--- src/rtl/ramtest_pkg.sv ---
// Shared state encoding, widths and parameter defaults for the RAM tester sequencer.
package ramtest_pkg;

    typedef enum logic [3:0] {
        S_IDLE      = 4'd0,
        S_WAIT_HALT = 4'd1,
        S_PULSE_F   = 4'd2,
        S_START_F   = 4'd3,
        S_RUN_F     = 4'd4,
        S_PULSE_S   = 4'd5,
        S_START_S   = 4'd6,
        S_RUN_S     = 4'd7,
        S_REPORT    = 4'd8
    } state_t;

    localparam int unsigned PULSE_LEN_DEF = 8;
    localparam int unsigned TIMEOUT_DEF   = 32'd268435456;
    localparam int unsigned CNT_W         = 16;
    localparam int unsigned TIMER_W       = 32;
    localparam int unsigned PULSE_W       = 8;

    // Phases guarded by the timeout timer.
    function automatic logic is_timed(input state_t s);
        return (s == S_START_F) || (s == S_RUN_F) || (s == S_START_S) || (s == S_RUN_S);
    endfunction

    function automatic logic is_pulse(input state_t s);
        return (s == S_PULSE_F) || (s == S_PULSE_S);
    endfunction

endpackage

--- src/rtl/sat_counter16.sv ---
// 16-bit event counter that sticks at all-ones instead of wrapping.
module sat_counter16
    import ramtest_pkg::*;
(
    input  logic             clk,
    input  logic             rst,
    input  logic             en,
    output logic [CNT_W-1:0] count
);

    always_ff @(posedge clk or posedge rst) begin
        if (rst) begin
            count <= '0;
        end else if (en && (count != {CNT_W{1'b1}})) begin
            count <= count + CNT_W'(1);
        end
    end

endmodule

--- src/rtl/ramtest_sequencer.sv ---
// Drives a RAM tester through a fast pass then a slow pass, with timeout,
// bus-hold and abort handling, and keeps pass/fail statistics.
module ramtest_sequencer
    import ramtest_pkg::*;
#(
    parameter int unsigned PULSE_LEN = PULSE_LEN_DEF,
    parameter int unsigned TIMEOUT   = TIMEOUT_DEF
) (
    input  logic        clk,
    input  logic        rst,
    input  logic        start,
    input  logic        loop_en,
    input  logic        abort,
    input  logic        pause,
    input  logic        test_in_progress,
    input  logic        test_result,
    output logic        hold,
    output logic        rstf,
    output logic        rsts,
    output logic        busy,
    output logic        fast_ok,
    output logic        slow_ok,
    output logic        timeout,
    output logic [15:0] pass_count,
    output logic [15:0] fail_count
);

    state_t               state;
    state_t               state_next;
    logic [PULSE_W-1:0]   pulse_cnt;
    logic [TIMER_W-1:0]   phase_timer;
    logic                 abort_pend;

    logic pulse_done_c;
    logic phase_done_c;
    logic timer_exp_c;
    logic start_ok_c;
    logic fast_ld_c;
    logic slow_ld_c;
    logic tmo_fire_c;
    logic pass_inc_c;
    logic fail_inc_c;

    // START_* waits for the tester to go busy, RUN_* waits for it to finish.
    assign pulse_done_c = !pause && (pulse_cnt == PULSE_W'(PULSE_LEN - 1));
    assign phase_done_c = ((state == S_START_F) || (state == S_START_S)) ? test_in_progress
                                                                          : !test_in_progress;
    assign timer_exp_c  = (phase_timer >= TIMER_W'(TIMEOUT - 1));

    always_ff @(posedge clk or posedge rst) begin
        if (rst) begin
            state <= S_IDLE;
        end else begin
            state <= state_next;
        end
    end

    always_comb begin
        state_next = state;
        case (state)
            S_IDLE: begin
                if (start && !abort) state_next = S_WAIT_HALT;
            end
            S_WAIT_HALT: begin
                if (abort)                  state_next = S_IDLE;
                else if (!test_in_progress) state_next = S_PULSE_F;
            end
            S_PULSE_F: begin
                if (pulse_done_c) state_next = (abort || abort_pend) ? S_IDLE : S_START_F;
            end
            S_PULSE_S: begin
                if (pulse_done_c) state_next = (abort || abort_pend) ? S_IDLE : S_START_S;
            end
            S_START_F, S_RUN_F, S_START_S, S_RUN_S: begin
                if (abort) begin
                    state_next = S_IDLE;
                end else if (!pause && phase_done_c) begin
                    case (state)
                        S_START_F: state_next = S_RUN_F;
                        S_RUN_F:   state_next = S_PULSE_S;
                        S_START_S: state_next = S_RUN_S;
                        default:   state_next = S_REPORT;
                    endcase
                end else if (!pause && timer_exp_c) begin
                    state_next = S_IDLE;
                end
            end
            S_REPORT: begin
                state_next = (loop_en && !abort) ? S_WAIT_HALT : S_IDLE;
            end
            default: state_next = S_IDLE;
        endcase
    end

    always_comb begin
        start_ok_c = 1'b0;
        fast_ld_c  = 1'b0;
        slow_ld_c  = 1'b0;
        tmo_fire_c = 1'b0;
        pass_inc_c = 1'b0;
        fail_inc_c = 1'b0;
        case (state)
            S_IDLE:   start_ok_c = start && !abort;
            S_RUN_F:  fast_ld_c  = !abort && !pause && phase_done_c;
            S_RUN_S:  slow_ld_c  = !abort && !pause && phase_done_c;
            S_REPORT: begin
                pass_inc_c = fast_ok && slow_ok;
                fail_inc_c = !(fast_ok && slow_ok);
            end
            default: ;
        endcase
        if (is_timed(state) && !abort && !pause && !phase_done_c && timer_exp_c) begin
            tmo_fire_c = 1'b1;
            fail_inc_c = 1'b1;
        end
    end

    // Registered outputs and phase bookkeeping; pulses follow the next state so rstf/rsts align with PULSE_*.
    always_ff @(posedge clk or posedge rst) begin
        if (rst) begin
            hold        <= 1'b0;
            rstf        <= 1'b0;
            rsts        <= 1'b0;
            busy        <= 1'b0;
            fast_ok     <= 1'b0;
            slow_ok     <= 1'b0;
            timeout     <= 1'b0;
            pulse_cnt   <= '0;
            phase_timer <= '0;
            abort_pend  <= 1'b0;
        end else begin
            hold <= pause;
            rstf <= (state_next == S_PULSE_F);
            rsts <= (state_next == S_PULSE_S);
            busy <= (state_next != S_IDLE);

            if (state_next != state) begin
                pulse_cnt   <= '0;
                phase_timer <= '0;
            end else if (!pause) begin
                if (is_pulse(state)) pulse_cnt   <= pulse_cnt + PULSE_W'(1);
                if (is_timed(state)) phase_timer <= phase_timer + TIMER_W'(1);
            end

            if (state_next != state)            abort_pend <= 1'b0;
            else if (is_pulse(state) && abort) abort_pend <= 1'b1;

            if (fast_ld_c) fast_ok <= test_result;
            if (slow_ld_c) slow_ok <= test_result;

            if (tmo_fire_c) begin
                timeout <= 1'b1;
                fast_ok <= 1'b0;
                slow_ok <= 1'b0;
            end else if (start_ok_c) begin
                timeout <= 1'b0;
            end
        end
    end

    sat_counter16 u_pass_cnt (
        .clk   (clk),
        .rst   (rst),
        .en    (pass_inc_c),
        .count (pass_count)
    );

    sat_counter16 u_fail_cnt (
        .clk   (clk),
        .rst   (rst),
        .en    (fail_inc_c),
        .count (fail_count)
    );

endmodule

--- config.mk ---
export PLATFORM = asap7
export DESIGN_NAME = ramtest_sequencer
export DESIGN_NICKNAME = d
export VERILOG_FILES = /design/src/rtl/ramtest_pkg.sv /design/src/rtl/sat_counter16.sv /design/src/rtl/ramtest_sequencer.sv
export SDC_FILE = /design/constraint.sdc
export NUM_CORES = 1
export LEC_CHECK = 0
export BUFFER_PORTS_ARGS = -buffer_cell BUFx4_ASAP7_75t_R
export CELL_PAD_IN_SITES_DETAIL_PLACEMENT = 0
export CELL_PAD_IN_SITES_GLOBAL_PLACEMENT = 1
export CORE_ASPECT_RATIO = 1.4
export CORE_MARGIN = 1.5
export CORE_UTILIZATION = 40
export CORNER = WC
export CTS_CLUSTER_SIZE = 28
export DETAILED_ROUTE_END_ITERATION = 8
export PLACE_DENSITY = 0.77
export SETUP_SLACK_MARGIN = 10.0
export SLEW_MARGIN = 15
export SYNTH_ARGS = -nofsm -noshare
export SYNTH_HDL_FRONTEND = slang
export SYNTH_SLANG_ARGS = --single-unit
--- constraint.sdc ---
# times in ps, capacitances in fF
create_clock -name clk -period 650 [get_ports clk]
set_input_delay 32.5 -clock clk [delete_from_list [all_inputs] [get_ports clk]]
set_output_delay 32.5 -clock clk [all_outputs]
set_load 2 [all_outputs]
## Word level (Yosys, flattened, before mapping)

Index checks and enable logic that the tools add are counted.

| word-level totals | value |
|---|---|
| register bits after elaboration | 84 |
| logic and storage cells | 105 |
| input bits | 8 |
| output and inout port bits | 39 |

| operators by class | value |
|---|---|
| multiplexer cells | 35 |
| equal/unequal tests | 15 |
| add/subtract/negate cells | 4 |
| $lt $le $gt $ge | 1 |
| reduce and logical (&&, ||, !) cells | 37 |

Operator list:

| kind | count |
|---|---|
| $mux 32 | 3 |
| $add 16x1->16 const B | 2 |
| $add 32x1->32 const B | 1 |
| $ge 32x28->1 const B | 1 |
| $mux 4 | 8 |
| $ne 16x16->1 const B | 2 |
| $mux 8 | 3 |
| $pmux 4 s6 | 1 |
| $eq 4x3->1 const B | 5 |
| $mux 1 | 17 |
| $logic_and 1x1->1 | 15 |
| $eq 4x2->1 const B | 3 |
| $pmux 4 s3 | 1 |
| $reduce_bool 2->1 | 6 |
| $add 8x1->8 const B | 1 |
| $eq 8x3->1 const B | 1 |
| $logic_or 1x1->1 | 6 |
| $logic_not 1->1 | 5 |
| $eq 4x1->1 const B | 1 |
| $eq 4x4->1 const B | 1 |
| $logic_not 4->1 | 1 |
| $ne 4x4->1 | 1 |
| $reduce_and 2->1 | 2 |
| $reduce_bool 4->1 | 1 |
| other kinds (4) | 4 |

## Longest topological paths before layout

Gate-level depths: netlist (run 1).

| logic depth | value |
|---|---|
| depth after elaboration | 10 |
| mapped depth | 10 |
| depth with buffers taken out | 8 |

## Hierarchy

A second synthesis (run 1) with hierarchy kept.

| second synthesis, totals | value |
|---|---|
| cell total of the unflattened synthesis | 484 |
| area total of the unflattened synthesis | 72.317 um2 |

Modules (own cells, without submodules):

| module | cells an instance | instances | area an instance (um2) | sequential area each (um2) |
|---|---|---|---|---|
| ramtest_sequencer | 302 | 1 | 45.635 | 19.712 |
| sat_counter16 | 91 | 2 | 13.341 | 6.065 |

## Least setup slack after synthesis (run 1)

No wires, ideal clock.

| path | value |
|---|---|
| kind | reg2reg |
| start | register phase_timer[8] |
| end | register phase_timer[0] |
| arrival time | 544.5 ps |
| slack | 69.4 ps |
| data required time | 613.9 ps |
| period minus slack after synthesis | 580.6 ps |
| buffers on the path | 1 |
| cell stages (with the launch flop) | 9 |
| setup time | 36.1 ps |
| cell sequence | DFFASRHQNx1 > OR3x1 > OR5x1 > OA31x2 > OR2x2 > NAND3x1 > AND5x2 > BUFx4f > AND4x2 |

| between the ends | value |
|---|---|
| cells in the longest elaborated chain, start to end | 9 |
| elaborated cells on any way between the ends | 11 |
| those cells by class | order compare (1); eq/ne (2); mux (5); reduce/logical (3) |

Ends and longest elaborated chain:

| item | line | text |
|---|---|---|
| from (decl) | ramtest_sequencer.sv:31 | `logic [TIMER_W-1:0] phase_timer;` |
| from (signal assigned) | ramtest_sequencer.sv:142 | `if (is_timed(state)) phase_timer <= phase_timer + TIMER_W'(1);` |
| $ge 32x28->1 (*) | ramtest_sequencer.sv:48 | `assign timer_exp_c = (phase_timer >= TIMER_W'(TIMEOUT - 1));` |
| $logic_and 1x1->1 (*) | ramtest_sequencer.sv:84 | `end else if (!pause && timer_exp_c) begin` |
| $mux 4 (*) | ramtest_sequencer.sv:84 |  |
| $mux 4 (*) | ramtest_sequencer.sv:77 | `end else if (!pause && phase_done_c) begin` |
| $mux 4 (*) | ramtest_sequencer.sv:75 | `if (abort) begin` |
| $pmux 4 s6 (*) | ramtest_sequencer.sv:60 | `case (state)` |
| $ne 4x4->1 (*) | ramtest_sequencer.sv:137 | `if (state_next != state) begin` |
| $ne 2x1->1 (no line) / $reduce_bool 2->1 (equally long branches) | -- |  |
| $reduce_and 2->1 (no line) | -- |  |

Mark *: on every way between the ends. The rest lies on a longest branch, timed or not.
A chain may end at the register's enable or synchronous reset.

## Worst setup path in the final report (run 1)

| path | value |
|---|---|
| start | register phase_timer[10] |
| end | register u_fail_cnt.count[11] |

| between the ends | value |
|---|---|
| cells in the longest elaborated chain, start to end | 4 |

Ends and longest elaborated chain:

| item | line | text |
|---|---|---|
| $ge 32x28->1 | ramtest_sequencer.sv:48 |  |
| $logic_and 1x1->1 | ramtest_sequencer.sv:112 | `if (is_timed(state) && !abort && !pause && !phase_done_c && timer_exp_c) begin` |
| $mux 1 | ramtest_sequencer.sv:112 |  |
| $logic_and 1x1->1 | sat_counter16.sv:14 | `end else if (en && (count != {CNT_W{1'b1}})) begin` |
| to (signal assigned) | sat_counter16.sv:15 | `count <= count + CNT_W'(1);` |
| to (decl) | sat_counter16.sv:8 | `output logic [CNT_W-1:0] count` |

Every way passes these cells.

==> results.json, run 1 <==
{
  "dominantRegCellSynth": "DFFASRHQNx1",
  "start_kind": "flip-flop",
  "worst_clock_skew_ps": 8.32,
  "fmax_mhz": 1600,
  "cts_buffers": 9,
  "fin_hold_ws_ps": 8.31,
  "ys_async_sr_fraction_pct": 100,
  "required_ps": 714,
  "grt_max_degree": 57,
  "vias": 4593,
  "crit_family": "simple AND/OR/NAND/NOR gates",
  "nets": 603,
  "power_density_nw_per_um2": 3350,
  "setup_viol": 0,
  "grt_usage_pct": 6.02,
  "vdd_drop_max_mv": 3.20,
  "grt_pass1_vias": 4268,
  "cts.path.max_buffers": 2,
  "maxCapViolations": 0,
  "path_cells": "OR3x1, OR5x1, OA31x2, OA33x2, OR2x4, OR4x1, XNOR2x2",
  "cp_num_buf_inv": 0,
  "leakagePower_nw": 932,
  "fp.dieW_um": 14.0,
  "routed_wl_um": 1270,
  "synth-seq-cells": 84,
  "initial_core_util_pct": 40.8,
  "crit_slowest_cell": "DFFASRHQNx1",
  "regArea_um2": 31.8,
  "avgSynthCellArea_um2": 0.152,
  "cts_tree": "built",
  "dr.pass1.iters": 4,
  "hp-class": "input pin to flip-flop",
  "drive_gt1_share_pct": 32.8,
  "worst_r2r_endpoint": "u_fail_cnt.count[11]$_DFFE_PP0P_",
  "io_pins": 47,
  "drc": 0,
  "critPathMaxStageDelay_ps": 106,
  "area_growth_pct": 21.1,
  "dpl_cell_area_um2": 78.9,
  "multi_input_area_um2": 31.4,
  "final_cell_mix": "DFFASRHQNx1, TIEHIx1, INVx1",
  "period_needed_ps": 623,
  "netlist_instances": 446,
  "clkTransAtPathRegs_ps": 40,
  "diodes": 0,
  "rsz0062_at_grt": "no",
  "final_max_slew_viol_count": 0,
  "crit_path_end": "u_fail_cnt.count[11]$_DFFE_PP0P_",
  "end_kind": "flip-flop",
  "cts_num_sinks": 84,
  "die_y_um": 18.4,
  "grt_pass1_wl_um": 2060,
  "cp_max_fo": 16,
  "crit_start": "phase_timer[10]$_DFFE_PP0P_",
  "cts.htree.levels": 3,
  "place_hpwl_um": 950,
  "grt_overflow": 0,
  "rows": 56,
  "crit_type": "flip-flop to flip-flop",
  "postLayoutCellArea_um2": 81.9,
  "crit_cells": 7,
  "clock_tree.root_cell": "BUFx4",
  "place.gp.congestion": 0.523,
  "portBuffers": 46,
  "synth-seq-area-share_pct": 47.1,
  "avgRoutedWirePerCell_um": 1.78,
  "timing.final.hold_violations": 0,
  "antenna_left": 0,
  "drtIter0Drc": 46,
  "worst_pin_slew_ps": 98.1,
  "clkLatencyLatePin_ps": 94,
  "max-slew-margin-rel_pct": 69.4,
  "via_per_inst": 6.45,
  "fill_cells": 833,
  "netlist_area_um2": 67.6,
  "r2r.worst_path.cells": 7,
  "arrival_ps": 687,
  "reg2reg_from": "phase_timer[10]$_DFFE_PP0P_",
  "outcome": "finished, final reports clean",
  "fin_crit_sh_pct": 95.9,
  "yosysUniqueCellTypes": 33,
  "core_um2": 166,
  "tns_ps": 0,
  "yosys_warnings": 1,
  "dieArea_um2": 257,
  "ff2ff_setup_slack_ps": 27
}
layer usage:
metal | global-route usage (%) | wire, um | vias to the layer above
M5 | 1.48 | 30 | 0
M4 | 1.87 | 93 | 40
M2 | 12.1 | 431 | 2561
M3 | 13.5 | 715 | 235
M6 | 0 | 0 | 0
M1 | - | - | 1757
M7 | 0 | 0 | -
cell usage after synthesis (all sizes together) (12+ instances only):
library cell  number  area [um^2]
AND2              14         1.22
AND3              27         2.36
AND4              22         2.54
AO21              12         1.05
BUF               20         1.79
DFFASRHQN         84         31.8
INV               58         2.54
NAND2             16         1.40
OAI21             28         3.27
OR2               13         1.14
OR3               39         3.41
OR4               17         1.74
OR5               15         1.75
XNOR2             21         3.38
XOR2              18         2.89
tightest hold or removal path, cell delays in order:
cell   delay [ps]
BUFx4          34
OR5x1          41
INVx1          18
power by group:
part / internal (mW) / switching (mW) / total [mW]
combinational: 0.0463 / 0.0738 / 0.121
clock: 0.0252 / 0.0416 / 0.0668
sequential: 0.0811 / 0.00571 / 0.0870
total: 0.153 / 0.121 / 0.275
kinds of logic (layout without fill, tap and decap cells):
family	after synthesis	in the layout	share of synthesized area [%]
DFF	84	84	47.1
AOI/OAI and AO/OA	62	62	10.6
other	1	84	0.0647
xor gates and xnor gates	39	39	9.28
and+or+nand+nor	182	182	26.6
buffers and inverters	78	149	6.41
registers in the layout, indices dropped and copies added (netlist names):
| register | flops |
|---|---|
| u_pass_cnt.count | 16 |
| fast_ok | 1 |
| abort_pend | 1 |
| u_fail_cnt.count | 16 |
| rsts | 1 |
| busy | 1 |
| slow_ok | 1 |
| phase_timer | 32 |
| timeout | 1 |
| rstf | 1 |
| pulse_cnt | 8 |
| state | 4 |
| hold | 1 |
how the worst min path moves through the flow:
stage	slack [ps]	endpoint	depth (start not counted)	start
detailed placement	66	hold$_DFF_PP0_	1	pause
global placement	66	hold$_DFF_PP0_	1	pause
CTS	5	state[3]$_DFF_PP0_	3	abort
floorplan	14	hold$_DFF_PP0_	0	pause
finish	8	state[3]$_DFF_PP0_	3	abort
global route	4	u_pass_cnt.count[14]$_DFFE_PP0P_	4	rst
repair_timing:
item,in CTS,in global routing
resized for setup,0,3
endpoints found under the hold margin,4,12
hold buffers,4,2
setup buffers,0,4
endpoints found under the setup margin,0,24
metrics by stage:
stage                     setup WS (ps)  util [%]  total power [mW]  cells
after CTS                          19.0      48.7             0.272    704
after global routing               13.5      49.4             0.287    712
after floorplan                    69.4         -             0.194    529
final                              26.6      49.4             0.275    712
after detailed placement           24.7      47.6             0.205    684
after global placement             29.5      47.6             0.205    684
final cells by class:
type,instances,share of cell area [%]
flip-flops and latches,84,38.9
multi-input cells,283,38.4
repair buffers,75,9.29
tie cells,84,4.49
well taps,112,3.99
inverters,58,3.13
clock buffers,11,1.30
clock inverters,5,0.552
(Power assumes the default switching activity.)
==> inputs of run 2 (changes only) <==
- clock period: 650 -> 574 ps (I/O delays scaled with it)
==> results.json, run 2 (synthesis gave the netlist of run 1 again) <==
{
  "outcome": "finished, final reports clean",
  "cts.path.max_buffers": 2,
  "worst_pin_slew_ps": 235,
  "place.gp.congestion": 0.525,
  "crit_slowest_cell": "DFFASRHQNx1",
  "p_total_mw": 0.331,
  "min_from": "pause",
  "p_switching_mw": 0.138,
  "required_ps": 639,
  "clock_tree.root_cell": "BUFx4",
  "clkLatencyLatePin_ps": 94,
  "reg2reg_from": "phase_timer[10]$_DFFE_PP0P_",
  "regMostFlops": "phase_timer",
  "top_layer": "M5",
  "cts.htree.levels": 3,
  "ff2ff_setup_slack_ps": 7,
  "grt_overflow": 0,
  "power_density_nw_per_um2": 3840,
  "combPwrFrac_pct": 45.2,
  "timing.final.hold_violations": 0,
  "drtIter0Drc": 141,
  "maxCapViolations": 0,
  "avgRoutedWirePerCell_um": 1.79,
  "grt_pass1_vias": 4713,
  "cts_buffers": 9,
  "regArea_um2": 31.8,
  "worst_r2r_endpoint": "phase_timer[31]$_DFFE_PP0P_",
  "swShare_pct": 41.5,
  "clkTransAtPathRegs_ps": 38,
  "grt_pass1_wl_um": 2230,
  "whs_path_depth": 4,
  "multi_input_area_um2": 31.7,
  "crit_type": "flip-flop to flip-flop",
  "setup_viol": 0,
  "vdd_drop_max_mv": 4.46,
  "rows": 56,
  "area_growth_pct": 27.6,
  "max-slew-margin-rel_pct": 26.7,
  "internal-power_mw": 0.193,
  "route.m4.wl_um": 85,
  "grt_usage_pct": 6.48,
  "antenna_left": 0,
  "tns_ps": 0,
  "drt-m2-wl_um": 484,
  "end_kind": "flip-flop",
  "grt_max_degree": 50,
  "fin_hold_ws_ps": 15.1,
  "portBuffers": 46,
  "cp_common_cell": "BUFx6f",
  "routed_wl_um": 1370,
  "p_clk_share_pct": 25.5,
  "r2r.worst_path.cells": 9,
  "seqPwrFrac_pct": 29.2,
  "worst_clock_skew_ps": 6.32,
  "period_needed_ps": 567,
  "path_cells": "OR3x1, OR5x1, OA31x2, OR2x2, BUFx6f, NAND3x2, AND5x2, BUFx6f, AND4x2",
  "final_cell_mix": "DFFASRHQNx1, TIEHIx1, BUFx2",
  "fp.dieW_um": 14.0,
  "initial_core_util_pct": 40.8,
  "start_kind": "flip-flop",
  "fin_crit_sh_pct": 98.8,
  "dr.pass1.iters": 4,
  "largest_reg_flops": 32,
  "drc": 0,
  "place_hpwl_um": 1010,
  "cts_tree": "built",
  "die_y_um": 18.4,
  "hp-class": "input pin to flip-flop",
  "reg_top3": "phase_timer: 32 flops, u_fail_cnt.count: 16 flops, u_pass_cnt.count: 16 flops",
  "vias": 4857,
  "fin_util_pct": 52.0,
  "nets": 658,
  "via_per_inst": 6.33,
  "hold_end": "pulse_cnt[0]$_DFFE_PP0P_",
  "cts_num_sinks": 84,
  "core_um2": 166,
  "critPathMaxStageDelay_ps": 98,
  "cp_max_fo": 16,
  "final_max_slew_viol_count": 0,
  "route.m3.wl_um": 774,
  "drive_gt1_share_pct": 38.8,
  "rsz0062_at_grt": "yes",
  "io_pins": 47,
  "leakagePower_nw": 1030,
  "diodes": 0,
  "fmax_mhz": 1760,
  "arrival_ps": 632,
  "dieArea_um2": 257,
  "fill_cells": 888
}
## run 2: final cells by class
cell class	count	share of cell area, %
clock buffer	14	1.79
clock inverter	2	0.220
sequential	84	36.9
timing repair buffer	129	13.2
multi-input combinational	284	36.8
inverter	58	2.99
tie	84	4.26
tap	112	3.79
## run 2: critical path: cells and delay by family (launching register included)
family,cells,cell delay (ps)
buf+inv,2,71
flops,1,98
simple gates,6,317
compound gates,1,46
## run 2: worst max-delay path by stage
stage,slack (ps),end,start,depth (start not counted)
finish,7,phase_timer[31]$_DFFE_PP0P_,phase_timer[10]$_DFFE_PP0P_,9
CTS,7,phase_timer[31]$_DFFE_PP0P_,phase_timer[10]$_DFFE_PP0P_,9
global placement,16,u_fail_cnt.count[3]$_DFFE_PP0P_,state[2]$_DFF_PP0_,8
global route,-7,phase_timer[20]$_DFFE_PP0P_,state[0]$_DFF_PP0_,10
floorplan,-2,u_fail_cnt.count[3]$_DFFE_PP0P_,phase_timer[8]$_DFFE_PP0P_,7
detailed placement,9,u_fail_cnt.count[3]$_DFFE_PP0P_,state[2]$_DFF_PP0_,8
## run 2: timing repair
action / CTS / global route
pin swaps: 0 / 7
endpoints found under the setup margin: 13 / 47
setup buffers: 2 / 1
hold endpoints to repair: 38 / 1
gates resized for setup: 1 / 3
gates cloned: 0 / 1
hold buffers: 4 / 1
## run 2: metal layers
layer | GRT usage [%] | vias to the layer above
M5 | 1.42 | 0
M7 | 0 | -
M3 | 14.7 | 222
M2 | 13.1 | 2730
M6 | 0 | 0
M1 | - | 1866
M4 | 2.03 | 39
## run 2: power by group through the flow
stage	sequential, mW	combinational (mW)	clock [mW]
floorplan	0.0996	0.122	0
global placement	0.0994	0.146	0
detailed placement	0.0996	0.147	0
CTS	0.0969	0.148	0.0870
global route	0.0972	0.157	0.0909
finish	0.0969	0.150	0.0847
## run 2: stage by stage
stage / cells / setup slack, ps / cell area (um^2)
6_report: 767 / 6.92 / 86.3
5_1_grt: 767 / -7.25 / 86.3
4_1_cts: 764 / 6.57 / 85.8
3_5_place_dp: 742 / 8.72 / 83.6
3_3_place_gp: 742 / 15.6 / 83.6
2_1_floorplan: 529 / -2.48 / 71.3
==> inputs of run 3 (changes only) <==
- ABC_AREA: not set -> 0
- clock period: 574 -> 730 ps (I/O delays scaled with it)
==> results.json, run 3 (synthesis gave the netlist of run 1 again) <==
{
  "grt_pass1_vias": 4262,
  "postCtsSetupRepairBufs": 0,
  "worst_pin_slew_ps": 248,
  "cts_tree": "built",
  "diodes": 0,
  "start_kind": "flip-flop",
  "power_density_nw_per_um2": 3030,
  "portBuffers": 46,
  "arrival_ps": 726,
  "clock_tree.root_cell": "BUFx4",
  "rsz0062_at_grt": "no",
  "antenna_left": 0,
  "fin_util_pct": 48.3,
  "nets": 583,
  "cts.htree.levels": 3,
  "route.m3.wl_um": 698,
  "cts_buffers": 9,
  "drc": 0,
  "cts.path.max_buffers": 2,
  "grt_usage_pct": 5.97,
  "route.m4.wl_um": 78,
  "grt_max_degree": 55,
  "drive_gt1_share_pct": 30.4,
  "maxCapViolations": 0,
  "fin_crit_sh_pct": 91.0,
  "end_kind": "flip-flop",
  "fmax_mhz": 1510,
  "vias": 4523,
  "max-slew-margin-rel_pct": 22.6,
  "leakagePower_nw": 895,
  "cp_max_fo": 31,
  "fill_cells": 859,
  "dieArea_um2": 257,
  "place_hpwl_um": 920,
  "period_needed_ps": 664,
  "hp-class": "input pin to async pin",
  "final_max_slew_viol_count": 0,
  "crit_type": "flip-flop to flip-flop",
  "vdd_drop_max_mv": 2.89,
  "fp.dieW_um": 14.0,
  "setup_viol": 0,
  "largest_reg_flops": 32,
  "top_layer": "M5",
  "worst_clock_skew_ps": 6.38,
  "grt_overflow": 0,
  "place.gp.congestion": 0.514,
  "routed_wl_um": 1260,
  "ff2ff_setup_slack_ps": 66,
  "required_ps": 792,
  "drtIter0Drc": 75,
  "crit_slowest_cell": "DFFASRHQNx1",
  "clkTransAtPathRegs_ps": 36,
  "initial_core_util_pct": 40.8,
  "critPathMaxStageDelay_ps": 118,
  "drt-m2-wl_um": 444,
  "area_growth_pct": 18.3,
  "core_um2": 166,
  "die_y_um": 18.4,
  "io_pins": 47,
  "dr.pass1.iters": 2,
  "regMostFlops": "phase_timer",
  "tns_ps": 0,
  "reg_top3": "phase_timer: 32 flops, u_fail_cnt.count: 16 flops, u_pass_cnt.count: 16 flops",
  "via_per_inst": 6.55,
  "outcome": "finished, final reports clean",
  "cts_num_sinks": 84,
  "rows": 56,
  "avgRoutedWirePerCell_um": 1.82,
  "path_cells": "OR3x1, OR5x1, OA31x2, OR2x2, NAND3x1, AND5x2, BUFx6f, AND4x2",
  "clkLatencyLatePin_ps": 93,
  "final_cell_mix": "DFFASRHQNx1, TIEHIx1, INVx1",
  "timing.final.hold_violations": 0,
  "grt_pass1_wl_um": 2040
}
run 3: cell types whose count changed in the layout (fill, tap and decap cells not counted), moves of 2 or more:
cell,delta
BUFx6f,-7
BUFx3,-3
BUFx8,+2
BUFx2,-64
run 3: final timing paths:
check | from | to | cells after the start
hold / removal | rst | u_pass_cnt.count[13]$_DFFE_PP0P_ | 2
hold reg to reg | timeout$_DFFE_PP0P_ | timeout$_DFFE_PP0P_ | 1
setup reg to reg | phase_timer[8]$_DFFE_PP0P_ | phase_timer[16]$_DFFE_PP0P_ | 8
min in group clk | start | timeout$_DFFE_PP0P_ | 3
setup / recovery | phase_timer[8]$_DFFE_PP0P_ | phase_timer[16]$_DFFE_PP0P_ | 8
max in group asynchronous | rst | phase_timer[19]$_DFFE_PP0P_ | 3
run 3: through the flow:
step	cell area [um^2]	instances	hold WS, ps	setup slack [ps]	total power, mW
global placement	77.9	673	70.1	88.4	0.174
detailed placement	77.9	673	70.2	77.7	0.176
finish	80.0	691	5.74	65.9	0.242
CTS	80.0	691	4.76	72.3	0.244
floorplan	71.2	529	17.6	149	0.173
global route	80.0	691	2.78	48.5	0.252
run 3: power breakdown:
group | total, mW | internal, mW | switching, mW
clock network | 0.0686 | 0.0355 | 0.0331
registers | 0.0778 | 0.0724 | 0.00520
logic | 0.0960 | 0.0327 | 0.0626
run 3: timing repair:
item                      4_1_cts  5_1_grt
resized for setup               0        0
hold buffers                    3        0
hold endpoints to repair        3        0
run 3: critical path, delay by kind of cell, from the launching register on:
| family | cells | cell delay [ps] |
|---|---|---|
| AOI/OAI and AO/OA | 1 | 48 |
| buffers and inverters | 1 | 58 |
| DFF | 1 | 118 |
| and+or+nand+nor | 6 | 396 |
run 3: final cells by class:
class                   instances  area [um^2]  area share, %
inverters                      58         2.57           3.21
tie cells                      84         3.67           4.59
clock buffers                  15         1.82           2.28
flip-flops and latches         84         31.8           39.8
well taps                     112         3.27           4.08
repair buffers                 55         5.44           6.80
multi-input cells             283         31.4           39.2
run 3: routing by layer:
metal / GRT usage, % / vias up
M3: 13.1 / 200
M4: 1.97 / 42
M2: 11.9 / 2565
M1: - / 1716
M6: 0 / 0
M7: 0 / -
M5: 1.90 / 0
